$ cat src/rtl/doorlock_sup_pkg.sv
// Shared types and default tuning constants for the doorlock supervisor.
package doorlock_sup_pkg;

  typedef enum logic [2:0] {
    IDLE,
    ENTRY,
    OPEN,
    FAIL_WAIT,
    LOCKOUT
  } state_t;

  localparam int DEF_OPEN_CYCLES  = 100;
  localparam int DEF_LOCK_CYCLES  = 1000;
  localparam int DEF_RETRY_CYCLES = 4;
  localparam int DEF_MAX_FAIL     = 3;
  localparam int DEF_FAIL_W       = 2;
  localparam int DEF_TIMER_W      = 16;

endpackage

$ cat src/rtl/sup_timer.sv
// Loadable down-counter; load wins over decrement, holds at zero (never underflows).
// zero is a combinational decode of the registered count.
module sup_timer #(
  parameter int TIMER_W = 16
) (
  input  logic               clk,
  input  logic               rst,
  input  logic               load,
  input  logic [TIMER_W-1:0] load_val,
  output logic               zero
);

  logic [TIMER_W-1:0] r_cnt;

  always_ff @(posedge clk) begin
    if (rst) begin
      r_cnt <= '0;
    end else if (load) begin
      r_cnt <= load_val;
    end else if (r_cnt != '0) begin
      r_cnt <= r_cnt - TIMER_W'(1);
    end
  end

  assign zero = (r_cnt == '0);

endmodule

$ cat src/rtl/doorlock_supervisor.sv
// Supervisor around the doorlock keypad FSM: gating, fail counting, lockout and unlock timing.
// Flag to output latency 1 clock; DOORLOCK_SUP_ALARM_EN adds a registered alarm output.
module doorlock_supervisor
  import doorlock_sup_pkg::*;
#(
  parameter int OPEN_CYCLES  = DEF_OPEN_CYCLES,
  parameter int LOCK_CYCLES  = DEF_LOCK_CYCLES,
  parameter int RETRY_CYCLES = DEF_RETRY_CYCLES,
  parameter int MAX_FAIL     = DEF_MAX_FAIL,
  parameter int FAIL_W       = DEF_FAIL_W,
  parameter int TIMER_W      = DEF_TIMER_W
) (
  input  logic              clk,
  input  logic              rst,
  input  logic              cover_i,
  input  logic              bt_1_i,
  input  logic              bt_2_i,
  input  logic              bt_3_i,
  input  logic              led_o,
  input  logic              led_f,
  output logic              bt_1_o,
  output logic              bt_2_o,
  output logic              bt_3_o,
  output logic              cover_o,
  output logic              unlock,
  output logic              lockout,
  output logic [FAIL_W-1:0] fail_cnt
`ifdef DOORLOCK_SUP_ALARM_EN
  ,
  output logic              alarm
`endif
);

  state_t              r_state;
  state_t              w_state_nxt;
  logic [FAIL_W-1:0]   r_fail_cnt;
  logic [FAIL_W-1:0]   w_fail_nxt;
  logic                w_load;
  logic [TIMER_W-1:0]  w_load_val;
  logic                w_tmr_zero;

  sup_timer #(.TIMER_W(TIMER_W)) u_timer (
    .clk      (clk),
    .rst      (rst),
    .load     (w_load),
    .load_val (w_load_val),
    .zero     (w_tmr_zero)
  );

  always_ff @(posedge clk) begin
    if (rst) begin
      r_state    <= IDLE;
      r_fail_cnt <= '0;
    end else begin
      r_state    <= w_state_nxt;
      r_fail_cnt <= w_fail_nxt;
    end
  end

  always_comb begin
    w_state_nxt = r_state;
    w_fail_nxt  = r_fail_cnt;
    w_load      = 1'b0;
    w_load_val  = '0;
    case (r_state)
      IDLE: begin
        if (cover_i) w_state_nxt = ENTRY;
      end
      ENTRY: begin
        // Success outranks failure, and either flag outranks an abandoned attempt.
        if (led_o) begin
          w_state_nxt = OPEN;
          w_fail_nxt  = '0;
          w_load      = 1'b1;
          w_load_val  = TIMER_W'(OPEN_CYCLES - 1);
        end else if (led_f) begin
          w_load = 1'b1;
          if (r_fail_cnt == FAIL_W'(MAX_FAIL - 1)) begin
            w_state_nxt = LOCKOUT;
            w_fail_nxt  = FAIL_W'(MAX_FAIL);
            w_load_val  = TIMER_W'(LOCK_CYCLES - 1);
          end else begin
            w_state_nxt = FAIL_WAIT;
            if (r_fail_cnt < FAIL_W'(MAX_FAIL)) w_fail_nxt = r_fail_cnt + FAIL_W'(1);
            w_load_val  = TIMER_W'(RETRY_CYCLES - 1);
          end
        end else if (!cover_i) begin
          w_state_nxt = IDLE;
        end
      end
      OPEN: begin
        if (w_tmr_zero) w_state_nxt = IDLE;
      end
      FAIL_WAIT: begin
        if (w_tmr_zero) w_state_nxt = cover_i ? ENTRY : IDLE;
      end
      LOCKOUT: begin
        if (w_tmr_zero) begin
          w_state_nxt = IDLE;
          w_fail_nxt  = '0;
        end
      end
      default: w_state_nxt = IDLE;
    endcase
  end

  // Holding cover_o low outside ENTRY/OPEN drives the doorlock back to its idle state.
  assign bt_1_o   = (r_state == ENTRY) ? bt_1_i : 1'b1;
  assign bt_2_o   = (r_state == ENTRY) ? bt_2_i : 1'b1;
  assign bt_3_o   = (r_state == ENTRY) ? bt_3_i : 1'b1;
  assign cover_o  = (r_state == ENTRY || r_state == OPEN) ? cover_i : 1'b0;
  assign unlock   = (r_state == OPEN);
  assign lockout  = (r_state == LOCKOUT);
  assign fail_cnt = r_fail_cnt;

`ifdef DOORLOCK_SUP_ALARM_EN
  logic r_alarm;
  logic w_fail_accept;

  assign w_fail_accept = (r_state == ENTRY) && !led_o && led_f;

  always_ff @(posedge clk) begin
    if (rst) r_alarm <= 1'b0;
    else     r_alarm <= w_fail_accept || (w_state_nxt == LOCKOUT);
  end

  assign alarm = r_alarm;
`endif

endmodule

$ cat config.mk
export PLATFORM = ihp-sg13g2
export DESIGN_NAME = doorlock_supervisor
export DESIGN_NICKNAME = d
export VERILOG_FILES = /design/src/rtl/doorlock_sup_pkg.sv /design/src/rtl/sup_timer.sv /design/src/rtl/doorlock_supervisor.sv
export SDC_FILE = /design/constraint.sdc
export NUM_CORES = 1
export LEC_CHECK = 0
export ABC_AREA = 1
export BUFFER_PORTS_ARGS = -buffer_cell sg13g2_buf_4
export CAP_MARGIN = 20
export CORE_MARGIN = 20
export CORE_UTILIZATION = 53
export DETAILED_ROUTE_END_ITERATION = 10
export PLACE_DENSITY = 0.85
export SETUP_SLACK_MARGIN = 0.05
export SYNTH_ARGS = -nofsm -noshare
export SYNTH_HDL_FRONTEND = slang
export SYNTH_HIERARCHICAL = 1
export SYNTH_SLANG_ARGS = --single-unit
$ cat constraint.sdc
create_clock -name clk -period 1.9 [get_ports clk]
set_input_delay 0.57 -clock clk [delete_from_list [all_inputs] [get_ports clk]]
set_output_delay 0.57 -clock clk [all_outputs]
set_load 0.02 [all_outputs]
Word-level counts from Yosys, hierarchy flattened --
Index checks and enable logic that the tools add are counted.
Cells by class: reductions and logical operators 9, multiplexer cells 28, equality and inequality tests 12, order comparisons 1, $add $sub $neg 2
Operator list (count):
- two-way mux 10 bit | 4
- two-way mux 16 bit | 2
- two-way mux 3 bit | 7
- logical NOT 16 bit | 1
- nonzero test 16 bit | 1
- subtractor 16 x 1 -> 16 bit, second input constant | 1
- one-hot mux 3 bit (4 select lines) | 1
- two-way mux 2 bit | 5
- two-way mux 1 bit | 8
- != test 4 bit, second input constant | 2
- AND reduction 4 bit | 2
- == test 3 x 2 -> 1 bit, second input constant | 2
- != test 2 x 1 -> 1 bit, second input constant | 3
- one-hot mux 2 bit (2 select lines) | 1
- nonzero test 2 bit | 2
- == test 3 x 1 -> 1 bit, second input constant | 1
- == test 3 bit, second input constant | 1
- logical NOT 3 bit | 1
- != test 3 bit, second input constant | 1
- adder 2 x 1 -> 2 bit, second input constant | 1
- == test 2 bit, second input constant | 1
- < comparator 2 bit, second input constant | 1
- != test 2 bit, second input constant | 1
- OR reduction 2 bit | 1
- logical OR 1 bit | 1
Word-level totals: input port bits 8, output and inout bits 8, logic and storage cells 55, flip-flop bits (word level) 21

Depth between registers and ports, before layout --
Gate-level depths: netlist (run 1).
depth after elaboration 6, depth in mapped cells 14, depth with buffers taken out 14

Modules after synthesis --
The synthesis (run 1) kept the hierarchy.
By module, submodules not included:
- sup_timer | seq. area each 783.8 µm², times used 1, area each 1638.4 µm², cells an instance 120
- doorlock_supervisor | seq. area each 244.9 µm², times used 1, area each 852.8 µm², cells an instance 80

Worst setup path before layout (run 1) --
OpenSTA, ideal clock, no wires.
kind reg-to-reg, from reg u_timer.r_cnt[0], to reg r_state[0], library setup time 0.118 ns, required time 1.782 ns, slack 0.066 ns, stages on the path, launching flop included 15, data arrival time 1.717 ns, path buffers 0, cell sequence dfrbpq_1 nor2_2 nand4_1 nor3_2 nand4_1 nor3_2 nand4_1 nor2_1 inv_1 nand3_1 nor2b_1 inv_1 nor2_1 nand2_1 nor2b_1
On the way: longest elaborated chain between the ends 3, elaborated cells on any way between the ends 4
Ends and longest elaborated chain:
- start: declaration | RTL line sup_timer.sv:13 | logic [TIMER_W-1:0] r_cnt;
- start signal: assignment | RTL line sup_timer.sv:19 | r_cnt <= load_val;
- start signal: assignment | RTL line sup_timer.sv:21 | r_cnt <= r_cnt - TIMER_W'(1);
- logical NOT 16 bit * | RTL line sup_timer.sv:25 | assign zero = (r_cnt == '0);
- net w_tmr_zero | RTL line doorlock_supervisor.sv:40 | logic w_tmr_zero;
- != test 2 x 1 -> 1 bit (no line)
- AND reduction 4 bit (no line) *
- end signal: assignment | RTL line doorlock_supervisor.sv:55 | r_state <= w_state_nxt;
- end: declaration | RTL line doorlock_supervisor.sv:34 | state_t r_state;
Mark *: on every way through the listed nets, which the timed path passes. The rest lies on a longest branch. A chain may end at the register's enable or synchronous reset.

Final worst setup path (run 1) --
from reg u_timer.r_cnt[1], to reg r_state[0]
The elaborated chain is that of the path after synthesis.

==> results.json, run 1 <==
{
  "status": "complete, no violations",
  "yosys.area.top_type": "dfrbpq_1",
  "yosysWarnings": 4,
  "cts_max_path_buffers": 2,
  "place_area_um2": 2950,
  "via_per_inst": 5.117,
  "p_int_mw": 1.303,
  "p_sw_uw": 720.0,
  "track_usage": 0.05128,
  "die_w_um": 108.6,
  "top_layer": "Metal4",
  "insertion_delay_ns": 0.19,
  "synthTopCellsByArea": "dfrbpq_1 (41%), nand2_1 (13%), a21oi_1 (11%)",
  "dieArea_um2": 11790,
  "path_class": "flop to flop",
  "p_leak_nw": 88.83,
  "final_nets": 272,
  "place_inst": 248,
  "ys_top_cells_by_count": "nand2_1 (44), a21oi_1 (29), inv_1 (28)",
  "tightestPinTransition_ns": 0.1948,
  "start_kind": "flop",
  "place_hpwl_um": 3227,
  "wl_per_cell_um": 15.92,
  "peakVddDrop_v": 0.007649,
  "period_share": 0.9463,
  "grt_antenna_before_repair": 0,
  "setup_violations": 0,
  "crit_arrival_ns": 1.89,
  "comb_power_share": 0.473,
  "gp_congestion": 0.4850,
  "synth_cell_types": 20,
  "utilization": 0.7084,
  "ff2ff_setup_slack_ns": 0.10,
  "slew_violations": 0,
  "area_delta_synth_final_pct": 24.54,
  "clock-root-buffer": "buf_2",
  "synth_top_cell_area_share": 0.4130,
  "hold_ws_ns": 0.3575,
  "core_um2": 4380,
  "dp_slack_ns": 0.07964,
  "drcViolationCount": 0,
  "cts_hold_buf": 0,
  "drt-initial-drc-count": 41,
  "finalWorstSetupSlack_ns": 0.1021,
  "cap_violations": 0,
  "cts.reportedPaths.clkPinSlew_ns": 0.06,
  "cts_tree": "built",
  "drv_fanout": 0,
  "seqPwrFrac": 0.452,
  "finalCriticalPeriod_ns": 1.798,
  "num-fill-cells": 242,
  "ys_seq_area_frac": 0.4130,
  "drt_first_pass_iters": 4,
  "ys_seq_elements": 21,
  "drt_wl_total_um": 4220,
  "metal3_length_um": 1676,
  "grt_overflow_total": 0,
  "synth_most_common_cell": "nand2_1",
  "finClkSkew_ns": 0.004961,
  "hold_viol": 0,
  "grt_pass1_wl_um": 6976,
  "grt_pass1_vias": 1267,
  "ant_nets": 0,
  "hp-start": "u_timer/r_cnt[15]",
  "min_path_cells": 2,
  "worstRegToRegCells": 14,
  "switching_share": 0.3560,
  "rsz0062_at_grt": "yes",
  "rr_endpoint": "r_state[0]",
  "grt_max_degree": 9,
  "cp_max_fo": 4,
  "r2r_start": "u_timer/r_cnt[1]",
  "instances_no_fill": 265,
  "io_buffer_count": 15,
  "crit_required_ns": 1.99,
  "ys.flop_type": "dfrbpq_1",
  "p_per_area_nw_per_um2": 652.0,
  "via_count": 1356,
  "wl_metal2_um": 2475,
  "finalSetupTns_ns": 0,
  "max_slew_margin": 0.9223,
  "die_y_um": 108.6,
  "syn_area_um2": 2491,
  "avgSynthCellArea_um2": 12.46,
  "rows": 17,
  "p_total_mw": 2.023,
  "clkPwrFrac": 0.075,
  "pin_count": 16,
  "whs_endpoint": "u_timer/r_cnt[15]",
  "start_util": 0.5688,
  "wl_metal4_um": 68,
  "h-tree-depth": 2,
  "fmax_ghz": 0.5562,
  "diodes": 0,
  "taps": 0,
  "cts.sinks": 21,
  "end_kind": "flop",
  "netlist_instances": 200,
  "final_area_um2": 3103,
  "cts_buffers": 5,
  "holdCritPathClass": "flop to flop",
  "drive_gt1_frac": 0.1585
}
state kept, by name, summed over array words and instances (netlist names):
signal	count
fail_cnt	2
r_state	3
u_timer/r_cnt	16
per-layer routing:
| layer | track usage | vias up |
|---|---|---|
| Metal5 | 0 | - |
| Metal4 | 0 | 0 |
| Metal3 | 0.07527 | 24 |
| Metal2 | 0.1383 | 581 |
| Metal1 | - | 751 |
cell families after synthesis:
group / Yosys count / share of synthesized area
buffers and inverters: 33 / 0.08012
AOI/OAI and AO/OA: 32 / 0.1165
DFF: 21 / 0.4130
and+or+nand+nor: 109 / 0.3700
xor gates and xnor gates: 2 / 0.01165
other: 3 / 0.008740
layout by cell type, fill, tap and decap left out, types with 3 or more instances in the layout:
cell and instances:
buf_1 16, nor3_1 13, nor3_2 4, tielo 8
nand4_1 4, nand2b_1 3, dfrbpq_1 19, nor2b_1 4
nor2_1 19, inv_1 30, nand2_1 43, a21oi_1 29
nor2_2 4, nand3_1 9, buf_2 9, nand2_2 4
o21ai_1 3, buf_4 15, tiehi 21
final cells by class:
type                       count  area, µm²  share of cell area
multi-input combinational    143       1256              0.4047
sequential                    21       1032              0.3327
timing repair buffer          35      370.1              0.1193
tie                           29      210.5             0.06784
inverter                      29      172.4             0.05556
clock buffer                   5      45.36             0.01462
clock inverter                 3      16.33            0.005263
timing repair:
action                     4_1_cts  5_1_grt
setup endpoints to repair        0        7
gates resized for setup          0        9
setup buffers                    0        9
worst max-delay path, cell delays in order (launching register included):
cell,delay [ns]
dfrbpq_2,0.21
nor2_2,0.08
nand4_1,0.17
nor3_2,0.15
nand4_1,0.18
nor3_2,0.17
nand4_1,0.20
nor2_2,0.13
inv_2,0.04
nand3_1,0.05
nor2b_2,0.12
inv_1,0.05
nor2_2,0.04
nand2_1,0.04
nor2b_1,0.07
worst max path at each step:
| stage | from | to | slack (ns) |
|---|---|---|---|
| after floorplan | u_timer/r_cnt[0] | r_state[0] | 0.07 |
| after global placement | u_timer/r_cnt[0] | r_state[0] | 0.19 |
| after detailed placement | u_timer/r_cnt[0] | r_state[0] | 0.08 |
| after CTS | u_timer/r_cnt[0] | r_state[0] | 0.07 |
| after global routing | u_timer/r_cnt[1] | r_state[0] | -0.07 |
| final | u_timer/r_cnt[1] | r_state[0] | 0.10 |
power by group through the flow:
stage / clock [mW] / sequential, mW / combinational, mW
3_3_place_gp: 0 / 0.921 / 0.838
3_5_place_dp: 0 / 0.924 / 0.850
4_1_cts: 0.154 / 0.913 / 0.862
2_1_floorplan: 0 / 0.910 / 0.632
6_report: 0.151 / 0.914 / 0.957
5_1_grt: 0.170 / 0.928 / 1.08
No activity file was read; power rests on OpenSTA's default activity.
==> inputs of run 2 (changes only) <==
==> constraint.sdc (replaced) <==
create_clock -name clk -period 1.9 [get_ports clk]
set_input_delay 0.285 -clock clk [delete_from_list [all_inputs] [get_ports clk]]
set_output_delay 0.285 -clock clk [all_outputs]
set_load 0.02 [all_outputs]
==> run 2 against run 1 <==
Effect of this change:
- clock skew up 0.0012 ns
- utilization unchanged
- setup slack lost 0.016 ns
- routed wire length shrank 0.55%
- sequential share of layout area unchanged
- via count down 2.1%
- hold slack got worse by 0.12 ns
==> results.json, run 2 (synthesis gave the netlist of run 1 again) <==
{
  "cap_violations": 0,
  "cts.sinks": 21,
  "via_count": 1328,
  "place_area_um2": 2948,
  "rsz0062_at_grt": "yes",
  "cts_hold_buf": 0,
  "insertion_delay_ns": 0.19,
  "grt_pass1_wl_um": 6876,
  "cts.reportedPaths.clkPinSlew_ns": 0.06,
  "final_cell_mix": "nand2_1 (40), inv_1 (30), a21oi_1 (29)",
  "tightestPinTransition_ns": 0.1865,
  "regMostFlops": "u_timer/r_cnt",
  "cts_buffers": 5,
  "drt_wl_total_um": 4197,
  "period_share": 0.9549,
  "drv_fanout": 0,
  "via_per_inst": 5.030,
  "setup_violations": 0,
  "finClkSkew_ns": 0.006181,
  "max_slew_margin": 0.9256,
  "peakVddDrop_v": 0.004473,
  "finalCriticalPeriod_ns": 1.814,
  "die_w_um": 108.6,
  "final_nets": 271,
  "wl_per_cell_um": 15.90,
  "ant_nets": 0,
  "rows": 17,
  "die_y_um": 108.6,
  "holdCritPathClass": "input pin to flop",
  "drt_first_pass_iters": 4,
  "taps": 0,
  "track_usage": 0.05051,
  "num-fill-cells": 235,
  "grt_antenna_before_repair": 0,
  "status": "complete, no violations",
  "p_total_mw": 2.009,
  "core_um2": 4380,
  "gp_congestion": 0.4850,
  "p_leak_nw": 91.58,
  "drive_gt1_frac": 0.1591,
  "fmax_ghz": 0.5512,
  "grt_overflow_total": 0,
  "cts_tree": "built",
  "crit_required_ns": 1.98,
  "hold_viol": 0,
  "grt_pass1_vias": 1278,
  "cp_max_fo": 4,
  "start_util": 0.5688,
  "drcViolationCount": 0,
  "diodes": 0,
  "area_delta_synth_final_pct": 24.54,
  "dieArea_um2": 11790,
  "finalWorstSetupSlack_ns": 0.08563,
  "end_kind": "flop",
  "final_common_cell": "nand2_1",
  "clock-root-buffer": "buf_2",
  "path_class": "flop to flop",
  "dp_slack_ns": 0.1264,
  "io_buffer_count": 15,
  "p_per_area_nw_per_um2": 647.4,
  "h-tree-depth": 2,
  "drt-initial-drc-count": 87,
  "final_area_um2": 3103,
  "pin_count": 16,
  "start_kind": "flop",
  "crit_arrival_ns": 1.89,
  "slew_violations": 0,
  "cts_max_path_buffers": 2,
  "grt_max_degree": 9,
  "largest_reg_flops": 16,
  "place_hpwl_um": 3242
}
## run 2: layout make-up
type	count	area [µm²]	area share
multi-input cells	143	1270	0.4094
flip-flops and latches	21	1032	0.3327
repair buffers	34	355.6	0.1146
tie cells	29	210.5	0.06784
inverters	29	172.4	0.05556
clock buffers	5	45.36	0.01462
clock inverters	3	16.33	0.005263
## run 2: stage by stage
| stage | util | setup TNS [ns] | hold slack [ns] | std cells |
|---|---|---|---|---|
| 5_1_grt | 0.7084 | -0.08658 | 0.2282 | 264 |
| 6_report | 0.7084 | 0 | 0.2422 | 264 |
| 2_1_floorplan | - | 0 | 0.3066 | 226 |
| 3_3_place_gp | 0.6732 | 0 | 0.3227 | 248 |
| 4_1_cts | 0.6872 | 0 | 0.2358 | 256 |
| 3_5_place_dp | 0.6732 | 0 | 0.3342 | 248 |
## run 2: final timing paths
check,start,slack (ns),endpoint,cells past startpoint
setup reg to reg,u_timer/r_cnt[0],0.09,r_state[0],14
hold reg to reg,u_timer/r_cnt[15],0.37,u_timer/r_cnt[15],2
hold / removal,rst,0.24,r_state[2],2
setup / recovery,u_timer/r_cnt[0],0.09,r_state[0],14
## run 2: layer usage
layer,vias to the layer above,wire length [µm],global-route usage
Metal4,0,60,0
Metal1,752,-,-
Metal3,20,1679,0.07646
Metal2,556,2457,0.1331
Metal5,-,0,0
## run 2: repair_timing
| item | CTS | global route |
|---|---|---|
| setup endpoints to repair | 0 | 7 |
| gates resized for setup | 0 | 11 |
| setup buffers | 0 | 8 |
## run 2: critical path, cell delays in order, from the launching register on
cell	delay, ns
dfrbpq_2	0.20
nor2_2	0.07
nand4_1	0.14
nor3_2	0.16
nand4_1	0.21
nor3_2	0.17
nand4_1	0.18
nor2_2	0.13
inv_2	0.05
nand3_1	0.05
nor2b_2	0.12
nand2_1	0.06
nand2_1	0.04
nand2_1	0.05
nor2b_1	0.05
## run 2: power by group
part	switching [mW]	internal, mW
Combinational	0.540	0.406
Clock	0.0940	0.0573
Sequential	0.0801	0.831
Total	0.714	1.29
